==> src/rtl/pixel_scanner_pkg.sv <==
// Shared types and constants for the pixel scanner and its ray-generation neighbours.
package pixel_scanner_pkg;

  localparam int PIXEL_WIDTH_DEF  = 800;
  localparam int PIXEL_HEIGHT_DEF = 600;
  localparam int SAMPLES_DEF      = 4;
  localparam int COORD_W          = 10;
  localparam int SAMPLE_W         = 8;

  typedef struct packed {
    logic [COORD_W-1:0] x;
    logic [COORD_W-1:0] y;
  } pixel_coord_t;

  typedef enum logic [1:0] {
    IDLE = 2'd0,
    SCAN = 2'd1,
    DONE = 2'd2
  } scan_state_t;

  // Width of a counter covering 0..n-1; a single-value range still needs one bit.
  function automatic int cnt_w(input int n);
    return (n <= 1) ? 1 : $clog2(n);
  endfunction

endpackage

==> src/rtl/pixel_scanner_if.sv <==
// Scanner-to-consumer bundle: control inputs plus the coordinate beat and frame markers.
interface pixel_scanner_if;
  import pixel_scanner_pkg::*;

  logic                start;
  logic                stall;
  logic [COORD_W-1:0]  pixel_x;
  logic [COORD_W-1:0]  pixel_y;
  logic [SAMPLE_W-1:0] sample_idx;
  logic                valid;
  logic                first_sample;
  logic                last_sample;
  logic                frame_start;
  logic                frame_done;
  logic                busy;

  modport master (
    input  start, stall,
    output pixel_x, pixel_y, sample_idx, valid, first_sample, last_sample,
           frame_start, frame_done, busy
  );

  modport slave (
    output start, stall,
    input  pixel_x, pixel_y, sample_idx, valid, first_sample, last_sample,
           frame_start, frame_done, busy
  );

endinterface

==> src/rtl/pixel_scanner_wrap_counter.sv <==
// Enabled up-counter that returns to zero after MAX; wrap flags the terminal count.
module pixel_scanner_wrap_counter #(
  parameter int MAX = 1,
  parameter int W   = 1
) (
  input  logic         clk,
  input  logic         rst,
  input  logic         clr,
  input  logic         en,
  output logic [W-1:0] count,
  output logic         wrap
);

  localparam logic [W-1:0] MAX_V = W'(MAX);

  // Equality against the terminal value, so non-power-of-two ranges never overflow.
  assign wrap = (count == MAX_V);

  always_ff @(posedge clk or posedge rst) begin
    if (rst) begin
      count <= '0;
    end else if (clr) begin
      count <= '0;
    end else if (en) begin
      count <= wrap ? '0 : count + W'(1);
    end
  end

endmodule

==> src/rtl/pixel_scanner.sv <==
// Raster-order pixel/sample coordinate generator with a shared downstream stall.
module pixel_scanner
  import pixel_scanner_pkg::*;
#(
  parameter int PIXEL_WIDTH       = PIXEL_WIDTH_DEF,
  parameter int PIXEL_HEIGHT      = PIXEL_HEIGHT_DEF,
  parameter int SAMPLES_PER_PIXEL = SAMPLES_DEF,
  parameter int CONTINUOUS        = 0
) (
  input  logic            clk,
  input  logic            rst,
  pixel_scanner_if.master bus,
  output scan_state_t     dbg_state
);

  localparam int XW = cnt_w(PIXEL_WIDTH);
  localparam int YW = cnt_w(PIXEL_HEIGHT);
  localparam int SW = cnt_w(SAMPLES_PER_PIXEL);

  if (PIXEL_WIDTH < 1 || PIXEL_WIDTH > 1024 ||
      PIXEL_HEIGHT < 1 || PIXEL_HEIGHT > 1024 ||
      SAMPLES_PER_PIXEL < 1 || SAMPLES_PER_PIXEL > 256 ||
      CONTINUOUS < 0 || CONTINUOUS > 1) begin : g_param_check
    $fatal(1, "pixel_scanner: parameter out of range");
  end

  scan_state_t   state;
  logic          valid_q;
  logic          frame_start_q;
  logic          frame_done_q;
  logic          busy_q;
  logic          accept;
  logic          cnt_clr;
  logic          x_en;
  logic          y_en;
  logic          last_beat;
  logic          s_wrap;
  logic          x_wrap;
  logic          y_wrap;
  logic [SW-1:0] s_cnt;
  logic [XW-1:0] x_cnt;
  logic [YW-1:0] y_cnt;
  pixel_coord_t  coord;

  // Handshake: a beat is taken on any clk edge with valid && !stall. While stall
  // is high every output holds, and the counters move only on an accepted beat.
  assign accept    = valid_q && !bus.stall;
  assign x_en      = accept && s_wrap;
  assign y_en      = x_en && x_wrap;
  assign last_beat = y_en && y_wrap;
  assign cnt_clr   = (state != SCAN);

  pixel_scanner_wrap_counter #(.MAX(SAMPLES_PER_PIXEL - 1), .W(SW)) u_sample_cnt (
    .clk   (clk),
    .rst   (rst),
    .clr   (cnt_clr),
    .en    (accept),
    .count (s_cnt),
    .wrap  (s_wrap)
  );

  pixel_scanner_wrap_counter #(.MAX(PIXEL_WIDTH - 1), .W(XW)) u_x_cnt (
    .clk   (clk),
    .rst   (rst),
    .clr   (cnt_clr),
    .en    (x_en),
    .count (x_cnt),
    .wrap  (x_wrap)
  );

  pixel_scanner_wrap_counter #(.MAX(PIXEL_HEIGHT - 1), .W(YW)) u_y_cnt (
    .clk   (clk),
    .rst   (rst),
    .clr   (cnt_clr),
    .en    (y_en),
    .count (y_cnt),
    .wrap  (y_wrap)
  );

  always_ff @(posedge clk or posedge rst) begin
    if (rst) begin
      state         <= IDLE;
      valid_q       <= 1'b0;
      frame_start_q <= 1'b0;
      frame_done_q  <= 1'b0;
      busy_q        <= 1'b0;
    end else begin
      case (state)
        IDLE: begin
          frame_done_q <= 1'b0;
          if (bus.start) begin
            state         <= SCAN;
            valid_q       <= 1'b1;
            frame_start_q <= 1'b1;
            busy_q        <= 1'b1;
          end
        end
        SCAN: begin
          if (accept) begin
            frame_start_q <= 1'b0;
            if (last_beat) begin
              state        <= DONE;
              valid_q      <= 1'b0;
              frame_done_q <= 1'b1;
            end
          end
        end
        DONE: begin
          // Single-cycle state regardless of stall; start arriving here is dropped.
          frame_done_q <= 1'b0;
          if (CONTINUOUS != 0) begin
            state         <= SCAN;
            valid_q       <= 1'b1;
            frame_start_q <= 1'b1;
          end else begin
            state  <= IDLE;
            busy_q <= 1'b0;
          end
        end
        default: begin
          state         <= IDLE;
          valid_q       <= 1'b0;
          frame_start_q <= 1'b0;
          frame_done_q  <= 1'b0;
          busy_q        <= 1'b0;
        end
      endcase
    end
  end

  assign coord.x = COORD_W'(x_cnt);
  assign coord.y = COORD_W'(y_cnt);

  assign bus.pixel_x      = coord.x;
  assign bus.pixel_y      = coord.y;
  assign bus.sample_idx   = SAMPLE_W'(s_cnt);
  assign bus.valid        = valid_q;
  assign bus.first_sample = valid_q && (s_cnt == '0);
  assign bus.last_sample  = valid_q && s_wrap;
  assign bus.frame_start  = frame_start_q;
  assign bus.frame_done   = frame_done_q;
  assign bus.busy         = busy_q;
  assign dbg_state        = state;

endmodule

==> src/flat_wrapper.sv <==
// flat-port wrapper written by rule: the top's interface ports become plain ports
module pixel_scanner_flat import pixel_scanner_pkg::*;
#(
  parameter int PIXEL_WIDTH       = PIXEL_WIDTH_DEF,
  parameter int PIXEL_HEIGHT      = PIXEL_HEIGHT_DEF,
  parameter int SAMPLES_PER_PIXEL = SAMPLES_DEF,
  parameter int CONTINUOUS        = 0
)
  (clk, rst, dbg_state, bus_start, bus_stall, bus_pixel_x, bus_pixel_y, bus_sample_idx, bus_valid, bus_first_sample, bus_last_sample, bus_frame_start, bus_frame_done, bus_busy);
  pixel_scanner_if bus_i ();
  input  logic clk;
  input  logic rst;
  output scan_state_t dbg_state;
  input wire logic [$bits(bus_i.start)-1:0] bus_start;
  input wire logic [$bits(bus_i.stall)-1:0] bus_stall;
  output wire logic [$bits(bus_i.pixel_x)-1:0] bus_pixel_x;
  output wire logic [$bits(bus_i.pixel_y)-1:0] bus_pixel_y;
  output wire logic [$bits(bus_i.sample_idx)-1:0] bus_sample_idx;
  output wire logic [$bits(bus_i.valid)-1:0] bus_valid;
  output wire logic [$bits(bus_i.first_sample)-1:0] bus_first_sample;
  output wire logic [$bits(bus_i.last_sample)-1:0] bus_last_sample;
  output wire logic [$bits(bus_i.frame_start)-1:0] bus_frame_start;
  output wire logic [$bits(bus_i.frame_done)-1:0] bus_frame_done;
  output wire logic [$bits(bus_i.busy)-1:0] bus_busy;
  assign bus_i.start = bus_start;
  assign bus_i.stall = bus_stall;
  assign bus_pixel_x = bus_i.pixel_x;
  assign bus_pixel_y = bus_i.pixel_y;
  assign bus_sample_idx = bus_i.sample_idx;
  assign bus_valid = bus_i.valid;
  assign bus_first_sample = bus_i.first_sample;
  assign bus_last_sample = bus_i.last_sample;
  assign bus_frame_start = bus_i.frame_start;
  assign bus_frame_done = bus_i.frame_done;
  assign bus_busy = bus_i.busy;
  pixel_scanner #(.PIXEL_WIDTH(PIXEL_WIDTH), .PIXEL_HEIGHT(PIXEL_HEIGHT), .SAMPLES_PER_PIXEL(SAMPLES_PER_PIXEL), .CONTINUOUS(CONTINUOUS)) u_core (.clk(clk), .rst(rst), .bus(bus_i), .dbg_state(dbg_state));
endmodule
==> config.mk <==
export PLATFORM = asap7
export DESIGN_NAME = pixel_scanner_flat
export DESIGN_NICKNAME = d
export VERILOG_FILES = /design/src/rtl/pixel_scanner_pkg.sv /design/src/rtl/pixel_scanner_if.sv /design/src/rtl/pixel_scanner_wrap_counter.sv /design/src/rtl/pixel_scanner.sv /design/src/flat_wrapper.sv
export SDC_FILE = /design/constraint.sdc
export NUM_CORES = 1
export LEC_CHECK = 0
export ABC_AREA = 1
export ABC_CLOCK_PERIOD_IN_PS = 200
export BUFFER_PORTS_ARGS = -buffer_cell BUFx2_ASAP7_75t_R
export CAP_MARGIN = 20
export CORE_MARGIN = 1
export CORE_UTILIZATION = 56
export CORNER = BC
export CTS_CLUSTER_DIAMETER = 8
export DETAILED_ROUTE_END_ITERATION = 10
export PLACE_DENSITY = 0.82
export RECOVER_POWER = 25
export SLEW_MARGIN = 15
export SYNTH_ARGS = -nofsm -noshare
export SYNTH_HDL_FRONTEND = slang
export SYNTH_SLANG_ARGS = --single-unit
==> constraint.sdc <==
# times in ps, capacitances in fF
create_clock -name clk -period 200 [get_ports clk]
set_input_delay 40 -clock clk [delete_from_list [all_inputs] [get_ports clk]]
set_output_delay 40 -clock clk [all_outputs]
set_load 5 [all_outputs]
Yosys cells after proc, flatten, opt, wreduce, memory -nomap -nowiden
Cells that the tools add are included.

Equality and inequality tests: 9. Reductions and logical operators: 17. $add $sub $neg: 3. Bitwise operators: 2. Mux-type cells: 23.

Operators with widths (count): $mux 10 (6); $add 10x1->10 const B (2); $eq 10x10->1 const B (2); $mux 2 (6); $mux 1 (7); $logic_and 1x1->1 (6); $ne 2x1->1 const B (3); $pmux 1 s3 (2); $reduce_and 3->1 (2); $reduce_bool 2->1 (3); $eq 2x2->1 const B (2); $logic_not 2->1 (2); $pmux 2 s2 (1); $reduce_and 2->1 (2); $reduce_and 4->1 (1); $add 2x1->2 const B (1); $eq 2x1->1 const B (1); $ne 2x2->1 const B (1); $not 1->1 (2); $pmux 1 s2 (1); $logic_not 1->1 (1).

Logic and storage cells: 62. Bits in registers: 28. Output and inout port bits: 36. Input port bits: 4.

Depth between registers and ports, before layout
Depth after elaboration: 8. Mapped depth: 8. Mapped depth without buffers: 8.

Cells and area by module
From an unflattened synthesis, not the netlist that was laid out.

Cells, all modules: 204. Area total of the unflattened synthesis: 27.017 um^2.

By module, submodules not included: pixel_scanner_wrap_counter at u_core.u_y_cnt (instances 1, cells an instance 75, area an instance 10.016 um^2); pixel_scanner_wrap_counter at u_core.u_x_cnt (instances 1, cells an instance 73, area an instance 9.652 um^2); pixel_scanner (instances 1, cells an instance 41, area an instance 5.453 um^2); pixel_scanner_wrap_counter at u_core.u_sample_cnt (instances 1, cells an instance 15, area an instance 1.895 um^2).

Least setup slack after synthesis
OpenSTA, ideal clock, no wires.

Kind: register to register. From: register u_core.u_y_cnt.count[4]. To: register u_core.u_y_cnt.count[9]. Data arrival time: 164.9 ps. Stages on the path, launching flop included: 7. Buffers on the path: 0. Required time: 184.8 ps. Setup slack: 19.9 ps. Path through: DFFASRHQNx1 -> INVx1 -> NAND3x1 -> NOR2x1 -> NAND3x1 -> AOI21x1 -> AOI21x1.

Word-level cells in the longest chain between the ends: 4. Elaborated cells between the ends (all ways): 5. Those cells by class: 1 x add/sub; 1 x eq/ne; 3 x mux.

Ends and longest elaborated chain: start, declared (RTL line pixel_scanner_wrap_counter.sv:10) `output logic [W-1:0] count,`; start signal, assigned (RTL line pixel_scanner_wrap_counter.sv:25) `count <= wrap ? '0 : count + W'(1);`; $add 10x1->10 / $eq 10x10->1 (equally long branches) (RTL line pixel_scanner_wrap_counter.sv:25, pixel_scanner_wrap_counter.sv:17); $mux 10 (*) (RTL line pixel_scanner_wrap_counter.sv:25); $mux 10 (*) (RTL line pixel_scanner_wrap_counter.sv:24) `end else if (en) begin`; $mux 10 (*) (RTL line pixel_scanner_wrap_counter.sv:22) `end else if (clr) begin`.

Mark *: on every way between the ends. The rest lies on a longest branch, timed or not. The select of a mux whose other input is x is not followed. A chain may end at the register's enable or synchronous reset.

Worst setup path in the final report
From: register u_core.valid_q, in the netlist u_core.bus.valid. To: register u_core.u_y_cnt.count[5].

Word-level cells in the longest chain between the ends: 4.

Ends and longest elaborated chain: start, declared (RTL line pixel_scanner.sv:28) `logic valid_q;`; start signal, assigned (RTL line pixel_scanner.sv:83) `valid_q <= 1'b0;`; start signal, assigned (RTL line pixel_scanner.sv:93) `valid_q <= 1'b1;`; start signal, assigned (RTL line pixel_scanner.sv:103) `valid_q <= 1'b0;`; $logic_and 1x1->1 (RTL line pixel_scanner.sv:47) `assign accept = valid_q && !bus.stall;`; $logic_and 1x1->1 (RTL line pixel_scanner.sv:48) `assign x_en = accept && s_wrap;`; $logic_and 1x1->1 (RTL line pixel_scanner.sv:49) `assign y_en = x_en && x_wrap;`; $reduce_bool 2->1 (no line).

No other way between the ends.

==> qor.yml <==
cts_inserted_buffers: 3
finalHoldViolCount: 0
syn_to_final_growth_pct: 20.4
rr_startpoint: "u_core.bus.valid"
coreArea_sq_um: 45.9
tns_ps: 0
hp-class: "input port to asynchronous set/reset pin"
num_antenna_cells: 0
final_area_sq_um: 31.5
ir_drop_uv: 5280
die-area_sq_um: 78.1
fmax_mhz: 5150
setup-violations-final: 0
relSlewSlack_pct: 72.3
place.gp.congestion: 0.545
num-fill-cells: 265
power_frac_seq_pct: 42.1
slew_violations: 0
ant_nets: 0
ys_types: 25
h-tree-depth: 1
ff2ff_path_depth: 8
worstPathRequired_ps: 228
power_leakage_nw: 16.8
worstSetupPathType: "flop to flop"
path_cells: "NOR2x2, NAND2x2, INVx1, NAND2x1, OAI21x1, BUFx3, NOR2x1, AO21x1"
drcViolationCount: 0
path_max_fanout: 8
grt_pass1_vias: 1715
powerDensity_mw_per_mm2: 15300
initial_utilization_pct: 57.0
cp-endpoint: "u_core.u_y_cnt.count[5]"
drv_cap: 0
ioPinCount: 40
grt_start_max_net_pins: 29
crit_start: "u_core.bus.valid"
seq_area_sq_um: 10.6
fin_nets: 268
sw_frac_of_total_pct: 44.4
via_per_inst: 5.79
hpwl_microns: 371
multi_input_area_sq_um: 12.8
cp.arrival_ps: 222
postCtsHoldBufs: 0
finish.utilization_pct: 68.6
cpPeakStageDelay_ps: 58
p_total_mw: 0.482
status: "completed"
post-place-ws_ps: 9.77
port_buffers: 33
start_kind: "flop"
clock_power_share_pct: 16.8
drtPass1Iterations: 3
clock_latency_ps: 37
p_int_mw: 0.268
timing.rr.end: "u_core.u_y_cnt.count[5]"
rows: 25
layout_common_cells: "37 x BUFx2, 30 x INVx1, 28 x DFFASRHQNx1, 28 x TIEHIx1, 25 x NOR2x1"
cts_sinks: 28
cts_buffer_depth: 2
drt_iter0_markers: 22
cts_tree: "built"
p_comb_share_pct: 41.1
endpoint_kind: "flop"
die_height_microns: 8.84
ys_ff_latch: 28
finClkSkew_ps: 3.33
drive_gt1_share_pct: 28.6
switchingPower_mw: 0.214
fin_crit_ps: 194
setup_ws_ps: 5.78
grtUsageTotal_pct: 7.42
grt_overflow: 0
placed_area_sq_um: 31.3
postCtsSetupBuffers: 0
synth-warning-count: 1
seq_area_frac_synth_pct: 40.5
synth.avg_cell_area_sq_um: 0.134
wire_per_inst_microns: 1.45
die_w_microns: 8.84
drt_wl_total_microns: 451
clockRootBuffer: "BUFx2"
clk_pin_slew_ps: 33
post_synth_instance_area_sq_um: 26.2
rsz0062_at_grt: "false"
worst_path_max_delay_cell: "DFFASRHQNx1"
worst_pin_slew_ps: 88.7
final_common_cell: "BUFx2"
cts_resized: 0
r2r_slack_ps: 6
syn_inst: 195
fin_crit_sh_pct: 97.1
num_vias: 1806
grt_first_pass_wirelength_microns: 752
power by group through the flow:
stage                     logic [mW]  clock network (mW)  registers (mW)
after floorplan                0.160                   0           0.206
after global placement         0.198                   0           0.207
after detailed placement       0.199                   0           0.208
after CTS                      0.199              0.0821           0.203
after global routing           0.206              0.0867           0.205
final                          0.198              0.0812           0.203
area by class of cell:
cell class | count | share of cell area (%)
multi-input combinational | 118 | 40.6
sequential | 28 | 33.7
timing repair buffer | 42 | 10.1
inverter | 37 | 5.64
tie | 34 | 4.72
tap | 50 | 4.63
clock buffer | 3 | 0.694
registers in the layout (all words and copies together), names as in the netlist:
register                   flops
u_core.bus.valid               1
u_core.u_x_cnt.count          10
u_core.bus.frame_done          1
u_core.u_sample_cnt.count      2
u_core.u_y_cnt.count          10
u_core.dbg_state               2
u_core.bus.busy                1
u_core.bus.frame_start         1
Yosys cell counts:
library cell	number	area [sq um]
OA21x2	5	0.510
OAI21x1	6	0.700
NOR2x2	6	0.875
AOI22x1	1	0.146
DFFASRHQNx1	28	10.6
AND2x2	7	0.612
NAND2x2	2	0.292
NOR2x1	25	2.19
BUFx2	7	0.510
AOI21x1	13	1.52
INVx2	5	0.292
AO21x1	16	1.40
XOR2x2	2	0.321
NAND2x1	11	0.962
TIEHIx1	1	0.0437
BUFx6f	2	0.292
TIELOx1	1	0.0437
NAND3x1	9	1.44
INVx4	2	0.175
BUFx4f	1	0.117
NAND3x2	1	0.292
OR4x1	1	0.102
NOR3x1	4	0.642
AND3x1	9	0.787
INVx1	30	1.31
how the worst min path moves through the flow:
stage | from | end | slack (ps) | cells past startpoint
global route | rst | u_core.bus.frame_start | 29 | 3
detailed placement | u_core.u_y_cnt.count[9] | u_core.u_y_cnt.count[9] | 43 | 1
finish | rst | u_core.bus.frame_start | 28 | 3
floorplan | u_core.u_y_cnt.count[9] | u_core.u_y_cnt.count[9] | 41 | 1
global placement | u_core.u_y_cnt.count[9] | u_core.u_y_cnt.count[9] | 42 | 1
CTS | rst | u_core.bus.frame_start | 22 | 3
stage by stage:
| step | hold slack [ps] | cells |
|---|---|---|
| after floorplan | 41.1 | 227 |
| after global placement | 42.4 | 309 |
| after detailed placement | 43.3 | 309 |
| after CTS | 22.0 | 312 |
| after global routing | 29.1 | 312 |
| final | 28.2 | 312 |
kinds of logic after synthesis:
group,synth area share [%]
DFF,40.5
and+or+nand+nor,31.3
other,0.334
buffers and inverters,10.3
AOI/OAI and AO/OA,16.3
xor gates and xnor gates,1.22
per-layer routing:
metal	routed length, microns	track usage [%]	vias up
M1	-	-	702
M2	163	15.7	976
M3	234	16.4	106
M4	43	2.29	22
M5	9	1.34	0
M6	0	0	0
M7	0	0	-
worst max-delay path: cells and delay by family, from the launching register on:
kind            cells  cell delay (ps)
buf+inv             2               34
simple gates        4               65
flops               1               58
compound gates      2               25
No activity file was read; power rests on OpenSTA's default activity.
